[config.mk]
export PLATFORM = asap7
export DESIGN_NAME = gl_drive_unit_flat
export DESIGN_NICKNAME = d
export VERILOG_FILES = /design/src/rtl/gl_drive_unit_if.sv /design/src/rtl/gl_drive_unit.sv /design/src/flat_wrapper.sv
export SDC_FILE = /design/constraint.sdc
export NUM_CORES = 1
export LEC_CHECK = 0
export BUFFER_PORTS_ARGS = -buffer_cell BUFx2_ASAP7_75t_R
export CORE_UTILIZATION = 45
export CORNER = WC
export CTS_BUF_LIST = BUFx4_ASAP7_75t_R BUFx8_ASAP7_75t_R
export DETAILED_ROUTE_END_ITERATION = 16
export HOLD_SLACK_MARGIN = 3.0
export PLACE_DENSITY = 0.69
export SETUP_SLACK_MARGIN = 5.0
export SYNTH_ARGS = -nofsm -noshare
export SYNTH_HDL_FRONTEND = slang
export SYNTH_SLANG_ARGS = --single-unit
[constraint.sdc]
# times in ps, capacitances in fF
create_clock -name clk -period 380 [get_ports clk]
set_input_delay 38 -clock clk [delete_from_list [all_inputs] [get_ports clk]]
set_output_delay 38 -clock clk [all_outputs]
set_load 1 [all_outputs]
[src/rtl/gl_drive_unit_if.sv]
// Bus bundle between the GL drive unit and its controller.
// The controller side drives the sync, divider and per-channel controls.
// The drive unit side returns the pad-facing GL clock, the GL reset and the alignment flag.
interface gl_drive_unit_if #(
  parameter int CHANNELS  = 4,
  parameter int DIV_WIDTH = 8
);
  logic                 sync;
  logic [DIV_WIDTH-1:0] div;
  logic [CHANNELS-1:0]  ch_en;
  logic [CHANNELS-1:0]  rst_req;
  logic [CHANNELS-1:0]  gl_clk;
  logic [CHANNELS-1:0]  gl_nrst;
  logic                 aligned;

  modport master (
    output sync,
    output div,
    output ch_en,
    output rst_req,
    input  gl_clk,
    input  gl_nrst,
    input  aligned
  );

  modport slave (
    input  sync,
    input  div,
    input  ch_en,
    input  rst_req,
    output gl_clk,
    output gl_nrst,
    output aligned
  );
endinterface

[src/rtl/gl_drive_unit.sv]
// GL clock and reset generator for CHANNELS downstream GL links.
// One programmable half-period divider produces a shared GL clock phase.
// A rising edge of sync re-aligns that phase.
// Each channel gates the clock with its enable.
// Each channel also runs a reset sequencer: it holds gl_nrst low for
// RST_PERIODS GL rising edges, then releases on the next GL falling edge.
module gl_drive_unit #(
  parameter int CHANNELS    = 4,
  parameter int DIV_WIDTH   = 8,
  parameter int RST_PERIODS = 16
) (
  input  logic                 clk,
  input  logic                 nrst,
  gl_drive_unit_if.slave       gl_if
);

  // rcnt is 5 bits wide, so RST_PERIODS must lie in 1..32.
  localparam logic [4:0] RCNT_LAST = 5'(RST_PERIODS - 1);

  typedef enum logic [1:0] {
    ST_ASSERT = 2'd0,
    ST_ALIGN  = 2'd1,
    ST_RUN    = 2'd2
  } ch_state_e;

  // Divider and alignment state
  logic                 sync_q;
  logic [DIV_WIDTH-1:0] cnt_q,   cnt_d;
  logic [DIV_WIDTH-1:0] div_q,   div_d;
  logic                 phase_q, phase_d;
  logic                 aligned_q, aligned_d;
  logic [CHANNELS-1:0]  gl_clk_q, gl_clk_d;

  // Shared edge events seen by every channel sequencer
  logic sync_rise_s;
  logic tc_s;
  logic rise_evt_s;
  logic fall_evt_s;

  logic [CHANNELS-1:0] gl_nrst_s;

  // Decode sync rise, terminal count and GL clock edge events
  always_comb begin
    sync_rise_s = gl_if.sync & ~sync_q;
    tc_s        = (cnt_q == div_q);
    // A sync rise overrides the terminal count. A rise that sync cancels is therefore not a GL rising edge.
    rise_evt_s  = tc_s & ~phase_q & ~sync_rise_s;
    // A sync rise while the phase is high pulls the clock low, so it counts as a falling edge.
    fall_evt_s  = phase_q & (tc_s | sync_rise_s);
  end

  // Next-state logic for the divider, the alignment flag and the gated clock outputs
  always_comb begin
    cnt_d     = cnt_q;
    div_d     = div_q;
    phase_d   = phase_q;
    aligned_d = aligned_q;
    if (sync_rise_s) begin
      cnt_d     = {DIV_WIDTH{1'b0}};
      phase_d   = 1'b0;
      div_d     = gl_if.div;
      aligned_d = 1'b1;
    end else if (tc_s) begin
      // The new divider is taken only at a half-period boundary, so the current half always completes.
      cnt_d   = {DIV_WIDTH{1'b0}};
      phase_d = ~phase_q;
      div_d   = gl_if.div;
    end else begin
      cnt_d = cnt_q + DIV_WIDTH'(1);
    end
    gl_clk_d = {CHANNELS{phase_q}} & gl_if.ch_en;
  end

  // Divider, sync edge detector, alignment flag and clock output registers
  always_ff @(posedge clk) begin
    if (!nrst) begin
      sync_q    <= 1'b0;
      cnt_q     <= {DIV_WIDTH{1'b0}};
      div_q     <= gl_if.div;
      phase_q   <= 1'b0;
      aligned_q <= 1'b0;
      gl_clk_q  <= {CHANNELS{1'b0}};
    end else begin
      sync_q    <= gl_if.sync;
      cnt_q     <= cnt_d;
      div_q     <= div_d;
      phase_q   <= phase_d;
      aligned_q <= aligned_d;
      gl_clk_q  <= gl_clk_d;
    end
  end

  for (genvar gi = 0; gi < CHANNELS; gi++) begin : g_ch
    ch_state_e  state_q;
    logic [4:0] rcnt_q;
    logic       nrst_out_q;

    // Per-channel reset sequencer with a registered gl_nrst output
    always_ff @(posedge clk) begin
      if (!nrst) begin
        state_q    <= ST_ASSERT;
        rcnt_q     <= 5'd0;
        nrst_out_q <= 1'b0;
      end else if (gl_if.rst_req[gi] || !gl_if.ch_en[gi]) begin
        // A request or a disable overrides any edge event in the same cycle.
        state_q    <= ST_ASSERT;
        rcnt_q     <= 5'd0;
        nrst_out_q <= 1'b0;
      end else begin
        nrst_out_q <= (state_q == ST_RUN);
        case (state_q)
          ST_ASSERT: begin
            if (rise_evt_s) begin
              if (rcnt_q == RCNT_LAST) begin
                state_q <= ST_ALIGN;
                rcnt_q  <= rcnt_q;
              end else begin
                state_q <= ST_ASSERT;
                rcnt_q  <= rcnt_q + 5'd1;
              end
            end else begin
              state_q <= ST_ASSERT;
              rcnt_q  <= rcnt_q;
            end
          end
          ST_ALIGN: begin
            rcnt_q <= rcnt_q;
            if (fall_evt_s) begin
              state_q <= ST_RUN;
            end else begin
              state_q <= ST_ALIGN;
            end
          end
          ST_RUN: begin
            rcnt_q  <= rcnt_q;
            state_q <= ST_RUN;
          end
          default: begin
            // Recover from an illegal encoding with a fresh reset sequence.
            state_q <= ST_ASSERT;
            rcnt_q  <= 5'd0;
          end
        endcase
      end
    end

    assign gl_nrst_s[gi] = nrst_out_q;
  end

  assign gl_if.gl_clk  = gl_clk_q;
  assign gl_if.gl_nrst = gl_nrst_s;
  assign gl_if.aligned = aligned_q;

endmodule

[src/flat_wrapper.sv]
// flat-port wrapper written by rule: the top's interface ports become plain ports
module gl_drive_unit_flat 
#(
  parameter int CHANNELS    = 4,
  parameter int DIV_WIDTH   = 8,
  parameter int RST_PERIODS = 16
)
  (clk, nrst, gl_if_sync, gl_if_div, gl_if_ch_en, gl_if_rst_req, gl_if_gl_clk, gl_if_gl_nrst, gl_if_aligned);
  gl_drive_unit_if #(.CHANNELS(CHANNELS), .DIV_WIDTH(DIV_WIDTH)) gl_if_i ();
  input  logic clk;
  input  logic nrst;
  input wire logic [$bits(gl_if_i.sync)-1:0] gl_if_sync;
  input wire logic [$bits(gl_if_i.div)-1:0] gl_if_div;
  input wire logic [$bits(gl_if_i.ch_en)-1:0] gl_if_ch_en;
  input wire logic [$bits(gl_if_i.rst_req)-1:0] gl_if_rst_req;
  output wire logic [$bits(gl_if_i.gl_clk)-1:0] gl_if_gl_clk;
  output wire logic [$bits(gl_if_i.gl_nrst)-1:0] gl_if_gl_nrst;
  output wire logic [$bits(gl_if_i.aligned)-1:0] gl_if_aligned;
  assign gl_if_i.sync = gl_if_sync;
  assign gl_if_i.div = gl_if_div;
  assign gl_if_i.ch_en = gl_if_ch_en;
  assign gl_if_i.rst_req = gl_if_rst_req;
  assign gl_if_gl_clk = gl_if_i.gl_clk;
  assign gl_if_gl_nrst = gl_if_i.gl_nrst;
  assign gl_if_aligned = gl_if_i.aligned;
  gl_drive_unit #(.CHANNELS(CHANNELS), .DIV_WIDTH(DIV_WIDTH), .RST_PERIODS(RST_PERIODS)) u_core (.clk(clk), .nrst(nrst), .gl_if(gl_if_i));
endmodule
; After elaboration in Yosys (flattened, before gate mapping)
; Cells that the tools add are included.
[classes]
eq_ne = 22
n_lt_le_gt_ge = 0
multipliers = 0
n_div = 0
n_bitwise = 14
add_sub_neg = 5
n_reduce_logical = 26
mux = 28
n_shift = 0
[ops]
columns = op, count
row1 = 2-to-1 mux 5 bit, 8
row2 = one-hot mux 5 bit (2 select lines), 4
row3 = 2-to-1 mux 8 bit, 3
row4 = one-hot mux 2 bit (3 select lines), 4
row5 = adder 5 x 1 -> 5 bit (second input constant), 4
row6 = equality test 5 x 4 -> 1 bit (second input constant), 4
row7 = OR reduction 2 bit, 9
row8 = AND reduction 3 bit, 4
row9 = adder 8 x 1 -> 8 bit (second input constant), 1
row10 = equality test 2 x 1 -> 1 bit (second input constant), 4
row11 = equality test 2 bit (second input constant), 4
row12 = equality test 8 bit, 1
row13 = zero test 2 bit, 4
row14 = 2-to-1 mux 1 bit, 8
row15 = inequality test 2 x 1 -> 1 bit (second input constant), 4
row16 = inequality test 2 bit (second input constant), 4
row17 = inverter 1 bit, 8
row18 = bitwise AND 1 bit, 4
row19 = bitwise AND 4 bit, 1
row20 = zero test 1 bit, 4
row21 = logical OR 1 bit, 4
row22 = inequality test 3 x 1 -> 1 bit (second input constant), 1
row23 = OR reduction 3 bit, 1
row24 = 2-to-1 mux 2 bit, 1
row25 = OR 1 bit, 1
[totals]
latchBits = 0
elab_cells = 113
ram_bits = 0
mem_count = 0
register_bits = 55
in_bits = 19
rom_bits = 0
out_inout_bits = 9

; Longest topological paths before layout
[depth]
ltp_word = 6
ltp_mapped = 6
depth_no_buf = 5

; Least setup slack after synthesis
; Ideal clock, no wire load.
[synth_path]
kind = register to register
start = register u_core.cnt_q[0]
end = register u_core.g_ch[2].rcnt_q[0]
stages_incl_launch_ff = 7
arrival_time_ps = 393.3
setup_ps = 30.0
period_less_slack_ps = 423.3
required_time_ps = 350.0
slack_ps = -43.3
path_cell_list = DFFHQNx1 -> XNOR2x1 -> AND4x2 -> NAND2x1 -> BUFx3 -> OR5x1 -> NAND2x2
[synth_between]
elab_chain_len = 5
[synth_lines]
columns = element, line
row1 = "start, declared", gl_drive_unit.sv:28  ; logic [DIV_WIDTH-1:0] cnt_q, cnt_d;
row2 = "start signal, assigned", gl_drive_unit.sv:78  ; cnt_q <= {DIV_WIDTH{1'b0}};
row3 = "start signal, assigned", gl_drive_unit.sv:85  ; cnt_q <= cnt_d;
row4 = equality test 8 bit, gl_drive_unit.sv:45  ; tc_s = (cnt_q == div_q);
row5 = bitwise AND 1 bit (2 in series), gl_drive_unit.sv:47  ; rise_evt_s = tc_s & ~phase_q & ~sync_rise_s;
row6 = inequality test 2 x 1 -> 1 bit (no source line), --
row7 = AND reduction 3 bit (no source line), --
row8 = "end signal, assigned", gl_drive_unit.sv:116  ; rcnt_q <= rcnt_q;
row9 = "end signal, assigned", gl_drive_unit.sv:119  ; rcnt_q <= rcnt_q + 5'd1;
row10 = "end signal, assigned", gl_drive_unit.sv:123  ; rcnt_q <= rcnt_q;
row11 = "end, declared", gl_drive_unit.sv:95  ; logic [4:0] rcnt_q;
; No other way between the ends.
; A chain may end at the register's enable or synchronous reset.

; Final worst setup path
[layout_path]
start = register u_core.cnt_q[7]
end = register u_core.g_ch[0].rcnt_q[4]
[layout_between]
elab_chain_len = 5
[layout_lines]
columns = element, line
row1 = equality test 8 bit, gl_drive_unit.sv:45
row2 = bitwise AND 1 bit (2 in series), gl_drive_unit.sv:47
row3 = inequality test 2 x 1 -> 1 bit (no source line), --
row4 = AND reduction 3 bit (no source line), --
row5 = "end signal, assigned", gl_drive_unit.sv:116
row6 = "end signal, assigned", gl_drive_unit.sv:119
row7 = "end signal, assigned", gl_drive_unit.sv:123
row8 = "end, declared", gl_drive_unit.sv:95
; No other way between the ends.

==> results.toml <==
[placed_design]
finalWeightedCongestion = 0.5254
dp_slack_ps = -22.77
port_buffers = 27
dp_hpwl_um = 583.2
place_area_um2 = 49.18

[die]
initial_core_util = 0.4637
core_area_um2 = 91.34
io_pins = 28
die_h_um = 11.70
die_w_um = 11.70
num_rows = 35
dieArea_um2 = 136.9

[global_route]
grt_pass1_wl_um = 1367
grt_pass1_vias = 3200
grt_max_degree = 18
globalRouteOverflowTotal = 0
m2_usage = 0.1629
use_m3 = 0.1597
grt-busiest-layer = "M2"
globalRouteTotalUtil = 0.07443
grtUsagem4 = 0.01999

[cells_and_area]
final_core_util = 0.5930
finalNetCount = 470
syn_to_final_growth_pct = 27.88
n_fill_cell = 476
diodes = 0
design_area_um2 = 54.16
drive_gt1_frac = 0.4270

[synthesis]
yosysSeqAreaShare = 0.3787
synth_nets = 357
syn_area_per_cell_um2 = 0.1253
ys_types = 32
synth_warnings = 1
synthesis.instances = 338
ys_ff_latch = 55
netlist_area_um2 = 42.36

[clock_tree]
cts_made_buffers = 5
cts.sinks = 55
cts_root_buf = "BUFx4"
clk_pin_slew_worst_paths_ps = 50
htree_levels = 2
cts_tree = "done"
ctsLongestPathBuffers = 2
clock_latency_ps = 87

[status]
status = "finished with violations"
violations = "negative setup slack"

[timing]
fin_skew_ps = 7.693
grt_setup_unrepaired = "yes"
slew_headroom = 0.6169
setup_slack_ps = -24.38
layout_worst_path_cycle_share = 1.064
tns_ps = -494.2
finalCriticalPeriod_ps = 404.4
finalHoldViolCount = 0
slew_violations = 0
setup_viol = 36
timing_worst_slew_pin_value_ps = 122.6
fmax_mhz = 2473

[setup_path]
r2r-start = "u_core.cnt_q[7]"
worstPathRequired_ps = 463
start_kind = "flip-flop"
endpoint = "u_core.g_ch[0].rcnt_q[4]"
critPathCaptureType = "flip-flop"
critPathKind = "flip-flop to flip-flop"
rrSetupSlack_ps = -24
r2r-end = "u_core.g_ch[0].rcnt_q[4]"
cp-startpoint = "u_core.cnt_q[7]"
cp_cell_sequence = "XNOR2x1 > AND4x2 > NAND2x2 > BUFx6f > OR4x2 > AND4x1"
worstPathArrival_ps = 488
rr_worst_depth = 6
cp_max_fo = 7
cpPeakStageDelay_ps = 103
cpMaxStageDelayCell = "DFFHQNx1"

[power_and_ir_drop]
pwr_density_cell_nw_per_um2 = 4523
max-vdd-ir-drop_mv = 2.114
leakagePower_nw = 689.0

[min_path]
min_path_type = "input pin to flip-flop"
min-delay-start = "nrst"

[routing]
dr.pass1.iters = 4
post_drt_wl_per_cell_um = 1.569
vias = 3324
ant_nets = 0
drtIter0Drc = 98
viasPerCell = 6.368
drcViolationCount = 0
wirelength_um = 819

[job]
drv_cap = 0
==> layer usage <==
| layer | routed length [µm] | share of wire |
|---|---|---|
| M7 | 0 | 0 |
| M6 | 0 | 0 |
| M5 | 15 | 0.018 |
| M4 | 66 | 0.081 |
| M3 | 422 | 0.52 |
| M2 | 315 | 0.38 |
==> area by class of cell <==
class	count	area, µm²	area share
clock buffer	5	0.5103	0.009421
sequential	55	16.04	0.2961
multi-input combinational	216	23.63	0.4363
clock inverter	3	0.2333	0.004307
timing repair buffer	121	9.433	0.1742
tap	70	2.041	0.03769
inverter	52	2.274	0.04199
==> worst min-delay path by stage <==
stage                                  end  slack, ps  cells past startpoint
floorplan           u_core.gl_if.gl_clk[0]         43                      1
global placement    u_core.gl_if.gl_clk[3]         72                      2
detailed placement  u_core.gl_if.gl_clk[3]         72                      2
CTS                        u_core.div_q[5]          5                      4
global route        u_core.gl_if.gl_clk[0]         19                      3
finish              u_core.gl_if.gl_clk[0]         17                      3
==> cell usage in the layout, fill, tap and decap left out, types with 6 or more instances in the layout <==
cell type  instances
AND2x2             8
AND3x1            38
AND4x1            12
AND5x1             9
AO21x1            10
BUFx2            103
BUFx3             12
BUFx6f             6
DFFHQNx1          55
INVx1             52
NAND2x1           11
NAND2x2           10
NOR2x1            12
OA211x2            6
OA21x2             7
OAI21x1           11
OR2x2              9
OR3x1             14
OR4x1             10
XNOR2x1            6
XOR2x2             9
==> cell usage after synthesis <==
cell      instances  area, µm²
BUFx6f            1     0.1458
AO21x1           10     0.8748
AND5x1           10      1.166
AND4x2            3     0.3499
OR4x1            10      1.021
OAI21x1          11      1.283
OA21x2            7     0.7144
AOI211x1          2     0.3499
AO22x1            4     0.5249
XOR2x2            9      1.443
NAND2x1          20      1.750
XNOR2x1           6      1.050
NAND2x2           1     0.1458
OR5x1             5     0.5832
OR4x2             3     0.3499
XNOR2x2           4     0.6415
AND2x2           10     0.8748
AOI21x1           4     0.4666
OR3x1            14      1.225
BUFx2            10     0.7290
INVx1            52      2.274
OR5x2             1     0.1312
AO32x1            3     0.3499
AND5x2            1     0.2916
OR2x2             9     0.7873
AND4x1           12      1.225
BUFx3             4     0.3499
AOI22x1           1     0.1458
NOR2x1           12      1.050
AND3x1           38      3.324
OA211x2           6     0.6998
DFFHQNx1         55      16.04
==> state kept, by name (all words and copies together) (netlist names) <==
| register | count |
|---|---|
| u_core.phase_q | 1 |
| u_core.div_q | 8 |
| u_core.g_ch.state_q | 8 |
| u_core.sync_q | 1 |
| u_core.cnt_q | 8 |
| u_core.g_ch.nrst_out_q | 4 |
| u_core.gl_if.gl_clk | 4 |
| u_core.g_ch.rcnt_q | 20 |
| u_core.gl_if.aligned | 1 |
==> timing repair <==
action,CTS,global route
pin swaps,23,5
setup buffers,8,3
gates resized for setup,17,6
cloned,1,0
endpoints found under the hold margin,14,1
endpoints found under the setup margin,42,44
hold buffers,30,1
==> worst max-delay path: cells and delay by family, from the launching register on <==
kind | cells | cell delay (ps)
flops | 1 | 103
xor+xnor | 1 | 43
simple gates | 4 | 213
buf+inv | 1 | 39
==> per-stage QoR <==
step / power, W / instances / hold WS [ps]
floorplan: 0.0001662 / 338 / 42.95
global route: 0.0002517 / 522 / 18.98
detailed placement: 0.0001754 / 471 / 72.36
global placement: 0.0001751 / 471 / 71.75
finish: 0.0002450 / 522 / 17.19
CTS: 0.0002446 / 518 / 4.913
==> cells by family (layout without fill, tap and decap cells) <==
family,after synthesis,count (layout),synth area share
AO/OA/AOI/OAI,48,48,0.1277
XOR/XNOR,19,19,0.07401
buffers and inverters,67,181,0.08262
flip-flops,55,55,0.3787
AND/OR/NAND/NOR,149,149,0.3370
==> where the power goes <==
group | internal (W) | switching [W] | leakage (nW)
clock network | 0.0000216 | 0.0000446 | 11.8
registers | 0.000137 | 0.00000308 | 144
logic | 0.0000215 | 0.0000168 | 534
total | 0.000180 | 0.0000645 | 689
Note: power is estimated with default switching activity, not from simulation.
